### src/rtl/watch_pkg.sv
// Shared types and constants for the watch time-setting path.
// Rev 1.0 - initial release.
`default_nettype none

package watch_pkg;

  typedef enum logic [1:0] {
    S_TENS = 2'd0,
    S_ONES = 2'd1,
    S_OUT  = 2'd2
  } entry_state_t;

  localparam logic [1:0] ERR_NONE    = 2'b00;
  localparam logic [1:0] ERR_DIGIT   = 2'b01;
  localparam logic [1:0] ERR_RANGE   = 2'b10;
  localparam logic [1:0] ERR_TIMEOUT = 2'b11;

  localparam logic [3:0] BCD_DIGIT_MAX = 4'd9;

endpackage

`default_nettype wire

### src/rtl/bcd_entry_to_binary_if.sv
// Digit-entry handshake and result bundle for bcd_entry_to_binary.
// Rev 1.0 - initial release.
`default_nettype none

interface bcd_entry_to_binary_if;
  logic       digit_valid;
  logic [3:0] digit;
  logic       digit_ready;
  logic [7:0] value;
  logic       value_valid;
  logic       err;
  logic [1:0] err_code;
  logic       busy;

  modport master (
    output digit_valid, digit,
    input  digit_ready, value, value_valid, err, err_code, busy
  );

  modport slave (
    input  digit_valid, digit,
    output digit_ready, value, value_valid, err, err_code, busy
  );
endinterface

`default_nettype wire

### src/rtl/bcd_pair_to_bin.sv
// Combinational two-digit BCD to binary: bin = tens*10 + ones (max 99, no overflow).
// Rev 1.0 - initial release.
`default_nettype none

module bcd_pair_to_bin (
  input  logic [3:0] tens,
  input  logic [3:0] ones,
  output logic [7:0] bin
);

  logic [7:0] tens_w;
  assign tens_w = {4'b0000, tens};
  assign bin    = (tens_w << 3) + (tens_w << 1) + {4'b0000, ones};

endmodule

`default_nettype wire

### src/rtl/bcd_entry_to_binary.sv
// Serial two-digit BCD entry with range check; optional S_ONES timeout under BCD_ENTRY_TIMEOUT_EN.
// Rev 1.0 - initial release.
`default_nettype none

module bcd_entry_to_binary
  import watch_pkg::*;
#(
  parameter int MAX_VAL     = 59,
  parameter int TIMEOUT_CYC = 1000
) (
  input  logic                  clk,
  input  logic                  rst,
  bcd_entry_to_binary_if.slave  bus
);

  localparam logic [7:0] MAX_VAL_B = 8'(MAX_VAL);

  entry_state_t state;
  logic [3:0]   tens;
  logic [7:0]   sum;
  logic [7:0]   value_r;
  logic         value_valid_r;
  logic         err_r;
  logic [1:0]   err_code_r;
  logic         digit_bad;

`ifdef BCD_ENTRY_TIMEOUT_EN
  localparam int         CNT_W    = (TIMEOUT_CYC > 2) ? $clog2(TIMEOUT_CYC) : 1;
  localparam logic [CNT_W-1:0] TMO_LAST = CNT_W'(TIMEOUT_CYC - 1);
  logic [CNT_W-1:0] tmo_cnt;
`endif

  bcd_pair_to_bin u_pair (
    .tens (tens),
    .ones (bus.digit),
    .bin  (sum)
  );

  assign digit_bad = (bus.digit > BCD_DIGIT_MAX);

  // Ready is a pure state decode so upstream sees no input-to-output path.
  assign bus.digit_ready = (state != S_OUT);
  assign bus.busy        = (state == S_ONES);
  assign bus.value       = value_r;
  assign bus.value_valid = value_valid_r;
  assign bus.err         = err_r;
  assign bus.err_code    = err_code_r;

  always_ff @(posedge clk) begin
    if (rst) begin
      state         <= S_TENS;
      tens          <= 4'd0;
      value_r       <= 8'd0;
      value_valid_r <= 1'b0;
      err_r         <= 1'b0;
      err_code_r    <= ERR_NONE;
`ifdef BCD_ENTRY_TIMEOUT_EN
      tmo_cnt       <= '0;
`endif
    end else begin
      value_valid_r <= 1'b0;
      err_r         <= 1'b0;
      err_code_r    <= ERR_NONE;
      case (state)
        S_TENS: begin
          if (bus.digit_valid) begin
            if (digit_bad) begin
              err_r      <= 1'b1;
              err_code_r <= ERR_DIGIT;
            end else begin
              tens  <= bus.digit;
              state <= S_ONES;
`ifdef BCD_ENTRY_TIMEOUT_EN
              tmo_cnt <= '0;
`endif
            end
          end
        end
        S_ONES: begin
          // A transfer on the terminal-count cycle takes priority over timeout.
          if (bus.digit_valid) begin
            if (digit_bad) begin
              err_r      <= 1'b1;
              err_code_r <= ERR_DIGIT;
              state      <= S_TENS;
            end else if (sum > MAX_VAL_B) begin
              err_r      <= 1'b1;
              err_code_r <= ERR_RANGE;
              state      <= S_TENS;
            end else begin
              value_r       <= sum;
              value_valid_r <= 1'b1;
              state         <= S_OUT;
            end
          end
`ifdef BCD_ENTRY_TIMEOUT_EN
          else if (tmo_cnt == TMO_LAST) begin
            err_r      <= 1'b1;
            err_code_r <= ERR_TIMEOUT;
            state      <= S_TENS;
          end else begin
            tmo_cnt <= tmo_cnt + 1'b1;
          end
`endif
        end
        S_OUT: begin
          state <= S_TENS;
        end
        default: begin
          state <= S_TENS;
        end
      endcase
    end
  end

endmodule

`default_nettype wire
### src/flat_wrapper.sv
// flat-port wrapper written by rule: the top's interface ports become plain ports
module bcd_entry_to_binary_flat import watch_pkg::*;
#(
  parameter int MAX_VAL     = 59,
  parameter int TIMEOUT_CYC = 1000
)
  (clk, rst, bus_digit_valid, bus_digit, bus_digit_ready, bus_value, bus_value_valid, bus_err, bus_err_code, bus_busy);
  bcd_entry_to_binary_if bus_i ();
  input  logic clk;
  input  logic rst;
  input wire logic [$bits(bus_i.digit_valid)-1:0] bus_digit_valid;
  input wire logic [$bits(bus_i.digit)-1:0] bus_digit;
  output wire logic [$bits(bus_i.digit_ready)-1:0] bus_digit_ready;
  output wire logic [$bits(bus_i.value)-1:0] bus_value;
  output wire logic [$bits(bus_i.value_valid)-1:0] bus_value_valid;
  output wire logic [$bits(bus_i.err)-1:0] bus_err;
  output wire logic [$bits(bus_i.err_code)-1:0] bus_err_code;
  output wire logic [$bits(bus_i.busy)-1:0] bus_busy;
  assign bus_i.digit_valid = bus_digit_valid;
  assign bus_i.digit = bus_digit;
  assign bus_digit_ready = bus_i.digit_ready;
  assign bus_value = bus_i.value;
  assign bus_value_valid = bus_i.value_valid;
  assign bus_err = bus_i.err;
  assign bus_err_code = bus_i.err_code;
  assign bus_busy = bus_i.busy;
  bcd_entry_to_binary #(.MAX_VAL(MAX_VAL), .TIMEOUT_CYC(TIMEOUT_CYC)) u_core (.clk(clk), .rst(rst), .bus(bus_i));
endmodule
### config.mk
export PLATFORM = ihp-sg13g2
export DESIGN_NAME = bcd_entry_to_binary_flat
export DESIGN_NICKNAME = d
export VERILOG_FILES = /design/src/rtl/watch_pkg.sv /design/src/rtl/bcd_entry_to_binary_if.sv /design/src/rtl/bcd_pair_to_bin.sv /design/src/rtl/bcd_entry_to_binary.sv /design/src/flat_wrapper.sv
export SDC_FILE = /design/constraint.sdc
export NUM_CORES = 1
export LEC_CHECK = 0
export BUFFER_PORTS_ARGS = -buffer_cell sg13g2_buf_2
export CORE_MARGIN = 20
export CORE_UTILIZATION = 45
export DETAILED_ROUTE_END_ITERATION = 10
export PLACE_DENSITY = 0.7
export SYNTH_ARGS = -nofsm -noshare
export SYNTH_HDL_FRONTEND = slang
export SYNTH_SLANG_ARGS = --single-unit
### constraint.sdc
create_clock -name clk -period 1.29 [get_ports clk]
set_clock_uncertainty 0.05 [all_clocks]
set_input_delay 0.0645 -clock clk [delete_from_list [all_inputs] [get_ports clk]]
set_output_delay 0.0645 -clock clk [all_outputs]
set_load 0.03 [all_outputs]
# Yosys cells after proc, flatten, opt, wreduce, memory -nomap -nowiden
# Index checks and enable logic that the tools add are counted.
dict set report op_classes {
  addsub 2
  n_lt_le_gt_ge 2
  eq_ne 5
  muxes 19
  bitwise 4
  reduce_logical 5
}
# op n
set ops {}
lappend ops {{two-way mux 2 bit} 9}
lappend ops {{adder 7 x 5 -> 8 bit} 1}
lappend ops {{adder 8 x 4 -> 8 bit} 1}
lappend ops {{> comparator 8 x 6 -> 1 bit (second input constant)} 1}
lappend ops {{!= test 2 bit (second input constant)} 4}
lappend ops {{one-hot mux 2 bit (2 select lines)} 2}
lappend ops {{two-way mux 1 bit} 7}
lappend ops {{AND reduction 3 bit} 2}
lappend ops {{> comparator 4 bit (second input constant)} 1}
lappend ops {{inverter 1 bit} 4}
lappend ops {{AND reduction 4 bit} 1}
lappend ops {{OR reduction 4 bit} 1}
lappend ops {{== test 2 x 1 -> 1 bit (second input constant)} 1}
lappend ops {{zero test 2 bit} 1}
lappend ops {{one-hot mux 1 bit (2 select lines)} 1}
dict set report word_totals {
  register_bits 18
  inputBits 7
  output_inout_bits 14
  word_cells 43
}

# Depth between registers and ports, before layout
dict set report logic_depth {
  ltp_word 7
  mapped_depth 7
  mapped_depth_nobuf 5
}

# By module
# From an unflattened synthesis, not the netlist that was laid out.
dict set report hier_totals {
  hier_cells 131
  hier_area_um2 2173.6
}
# mod n_inst cells_each area_per_inst_um2 seq_area_each_um2
set by_module_without_submodules {}
lappend by_module_without_submodules {bcd_entry_to_binary 1 71 1478.7 881.8}
lappend by_module_without_submodules {bcd_pair_to_bin 1 60 694.8 0.0}

# Worst setup path after synthesis
# OpenSTA, ideal clock, no wires.
dict set report synth_timing {
  path_kind {register to register}
  start {register u_core.state[0]}
  end {register u_core.value_r[4] (netlist: u_core.bus.value[4])}
  setup_ns 0.121
  t_arrival_ns 1.053
  required_ns 1.119
  path_slack_ns 0.066
  path_stages_with_launch 7
  n_path_buf 1
  period_less_slack_ns 1.224
  cell_sequence {dfrbpq_1 nor2b_1 and4_1 buf_8 and3_1 nand3_1 nand3b_1}
}
dict set report synth_via {
  elab_chain_cells 2
}
# element line
set synth_rtl {}
lappend synth_rtl {{start: declaration} bcd_entry_to_binary.sv:18} ;# entry_state_t state;
lappend synth_rtl {{start signal: assignment} bcd_entry_to_binary.sv:51} ;# state <= S_TENS;
lappend synth_rtl {{start signal: assignment} bcd_entry_to_binary.sv:72} ;# state <= S_ONES;
lappend synth_rtl {{start signal: assignment} bcd_entry_to_binary.sv:85} ;# state <= S_TENS;
lappend synth_rtl {{== test 2 x 1 -> 1 bit} n/a}
lappend synth_rtl {{via bus_busy} flat_wrapper.sv:18} ;# output wire logic [$bits(bus_i.busy)-1:0] bus_busy;
lappend synth_rtl {{AND reduction 4 bit (no source line)} n/a}
lappend synth_rtl {{end signal: assignment} bcd_entry_to_binary.sv:91} ;# value_r <= sum;
lappend synth_rtl {{end: declaration} bcd_entry_to_binary.sv:21} ;# logic [7:0] value_r;
# The timed path passes the listed nets, and every way through them passes these cells.
# A chain may end at the register's enable or synchronous reset.

# Worst setup path in the final report
dict set report layout_timing {
  start {register u_core.state[0]}
  end {register u_core.value_r[4] (netlist: u_core.bus.value[4])}
}
dict set report layout_via {
  elab_chain_cells 2
}
# element line
set layout_rtl {}
lappend layout_rtl {{== test 2 x 1 -> 1 bit} bcd_entry_to_binary.sv:64} ;# case (state)
lappend layout_rtl {{AND reduction 4 bit (no source line)} n/a}
# Every way passes these cells.

==> results.py <==
metrics = {
    "power_and_ir_drop": {
        "power.leakage_nw": 113.0,
        "peakVddDrop_mv": 3.558,
        "p_total_mw": 1.128,
        "p_per_area_mw_per_mm2": 493.4,
    },
    "global_routing": {
        "grt_pass1_vias": 934,
        "grt_overflow": 0,
        "antenna_found_initial": 0,
        "grt_pass1_wl_mm": 5.680,
        "grt_use_total_pct": 4.817,
        "grt_max_degree": 9,
    },
    "synth": {
        "synth-seq-area-share_pct": 44.47,
        "synthTopCellsByArea": "dfrbpq_1 (44%), buf_8 (7.1%), nand2_1 (4.8%)",
        "yosysWarnings": 1,
        "synth-main-ff-cell": "dfrbpq_1",
        "ys_types": 27,
        "avgSynthCellArea_um2": 16.53,
        "syn_inst": 120,
        "synth_top_area_share_pct": 44.47,
        "synth_area_leader_cell": "dfrbpq_1",
        "synth_area_mm2": 0.001983,
        "ys_ff_latch": 18,
    },
    "layout": {
        "fin_nets": 177,
        "antenna_cells": 0,
        "regArea_um2": 881.8,
        "fill_cells": 233,
        "area_growth_pct": 15.28,
        "multiInputGateArea_um2": 874.5,
        "instances_no_fill": 170,
        "drive_above_1_share_pct": 14.71,
    },
    "floorplanning": {
        "io_pins": 21,
        "die_y_um": 106.4,
        "nWellTaps": 0,
        "die_x_um": 106.4,
        "start_util_pct": 49.86,
        "num_rows": 16,
        "die_area_mm2": 0.01132,
        "core_area_mm2": 0.003977,
    },
    "timing": {
        "slew_headroom_pct": 88.63,
        "max_freq_mhz": 857.3,
        "fin_ws_ns": 0.1236,
        "fin_tns_setup_ns": 0,
        "setup_violations": 0,
        "fin_crit_sh_pct": 90.42,
        "rsz0062_at_grt": "false",
        "final-hold-violation-count": 0,
        "finalMaxSlewViolations": 0,
        "period_minus_slack_ns": 1.166,
        "drv_fanout": 0,
        "tightest_slew_ns": 0.2851,
    },
    "clocking": {
        "cts_tree": "built",
        "cts_htree_levels": 2,
        "cts_inserted_buffers": 5,
        "path_clk_slew_ns": 0.05,
        "clk_latency_ns": 0.20,
        "cts-root-buf": "buf_2",
        "clock_sinks": 18,
        "clock_path_buffers": 2,
    },
    "setup_path": {
        "arrival_ns": 1.19,
        "reg2reg_from": "u_core.state[0]",
        "path_class": "reg2reg",
        "cp.required_ns": 1.31,
        "worstSetupStartpointType": "flip-flop",
        "r2r-end": "u_core.bus.value[4]",
        "crit_path_start": "u_core.state[0]",
        "r2r_cells": 5,
        "end_kind": "flip-flop",
        "rrSetupSlack_ns": 0.12,
        "endpoint": "u_core.bus.value[4]",
        "cp_max_fo": 5,
    },
    "route": {
        "via_per_inst": 5.382,
        "detail-route-antenna-nets": 0,
        "drt-pass1-iter-count": 4,
        "drc_errors": 0,
        "wl_per_cell_um": 20.74,
        "vias": 915,
        "routed_wl_mm": 3.526,
        "drt_iter0_drc": 97,
    },
    "hold_path": {
        "min_path_type": "in2reg",
        "hold_start": "bus_digit_valid",
    },
    "placed_design": {
        "placedCellCount": 161,
        "dp.final_hpwl_mm": 2.708,
        "gp_congestion": 0.4928,
        "dp_slack_ns": 0.1176,
        "port_buffers": 20,
    },
    "flow_run": {
        "maxCapViolations": 0,
    },
    "outcome": {
        "status": "complete, no violations",
    },
}
[flip-flops by register name, indices dropped and copies added, names as in the netlist]
signal and cells:
u_core.bus.err 1, u_core.bus.err_code 2, u_core.bus.value 8, u_core.bus.value_valid 1, u_core.state 2, u_core.tens 4
[stage by stage]
step / instance area [um2] / hold slack, ns / util [%]
2_1_floorplan: 2107 / 0.1203 / -
3_3_place_gp: 2197 / 0.1759 / 55.25
3_5_place_dp: 2197 / 0.1756 / 55.25
4_1_cts: 2270 / 0.004012 / 57.07
5_1_grt: 2286 / 0.03058 / 57.48
6_report: 2286 / 0.03991 / 57.48
[cells in the mapped netlist, drive strengths merged (3+ instances only)]
| cell | instances |
|---|---|
| dfrbpq | 18 |
| nand2 | 13 |
| buf | 10 |
| o21ai | 10 |
| a21oi | 9 |
| and2 | 8 |
| nor2 | 7 |
| inv | 5 |
| mux2 | 5 |
| nor3 | 4 |
| nand2b | 3 |
| nand3b | 3 |
| nand4 | 3 |
| xnor2 | 3 |
| xor2 | 3 |
[placed cells by master, fill, tap and decap left out]
cell type / netlist / layout
buf_2: 0 / 25
dfrbpq_1: 18 / 18
tiehi: 1 / 18
buf_1: 1 / 14
nand2_1: 13 / 13
o21ai_1: 10 / 10
a21oi_1: 9 / 9
and2_1: 8 / 8
inv_1: 5 / 7
nor2_1: 7 / 7
mux2_1: 5 / 5
nor3_1: 4 / 4
nand2b_1: 3 / 3
nand4_1: 3 / 3
xnor2_1: 3 / 3
nand3b_1: 3 / 3
xor2_1: 3 / 3
a21o_1: 2 / 2
and4_1: 2 / 2
or2_1: 2 / 2
or3_1: 2 / 2
and3_1: 2 / 2
nand3_1: 2 / 2
dlygate4sd3_1: 0 / 2
nor2b_1: 1 / 1
nor4_1: 1 / 1
a22oi_1: 1 / 1
[power by group]
part,switching [mW],internal (mW)
Sequential,0.0103,0.772
Clock,0.129,0.0817
Combinational,0.0770,0.0581
[kinds of logic (layout without fill, tap and decap cells)]
family	after synthesis	after routing	synth area share, %
simple gates	53	53	24.61
compound gates	22	22	10.52
flops	18	18	44.47
buf+inv	15	48	11.07
xor+xnor	6	6	4.392
mux	5	5	4.575
other cells	1	18	0.3660
[metal layers]
layer | wire [um] | track usage, % | share of wire, % | up-vias
Metal5 | 0 | 0 | 0 | -
Metal4 | 107 | 0 | 3.0 | 0
Metal3 | 1383 | 6.391 | 39 | 22
Metal2 | 2034 | 13.88 | 58 | 396
Metal1 | - | - | - | 497
[cell type report]
cell class	instances	area share, %
tie cells	18	5.714
flip-flops and latches	18	38.57
clock inverters	2	0.4762
multi-input cells	86	38.25
repair buffers	36	13.81
inverters	5	1.190
clock buffers	5	1.984
[worst min path at each step]
stage / to / slack, ns / cells past startpoint
3_3_place_gp: u_core.bus.value[3] / 0.18 / 2
4_1_cts: u_core.bus.value[0] / 0.004 / 3
2_1_floorplan: u_core.bus.value[0] / 0.12 / 2
6_report: u_core.bus.err_code[0] / 0.04 / 3
3_5_place_dp: u_core.bus.value[3] / 0.18 / 2
5_1_grt: u_core.bus.err_code[0] / 0.03 / 3
[repair_timing]
action | CTS | global route
endpoints found under the hold margin | 3 | 1
hold buffers | 1 | 1
setup buffers | 0 | 0
resized for setup | 0 | 0
[worst max-delay path: stages, from the launching register on]
cell and delay (ns):
dfrbpq_1 0.23, nor2b_1 0.20, nand4_1 0.24, or3_1 0.19, a21oi_1 0.06, nand3b_1 0.08
Note: power is estimated with default switching activity, not from simulation.
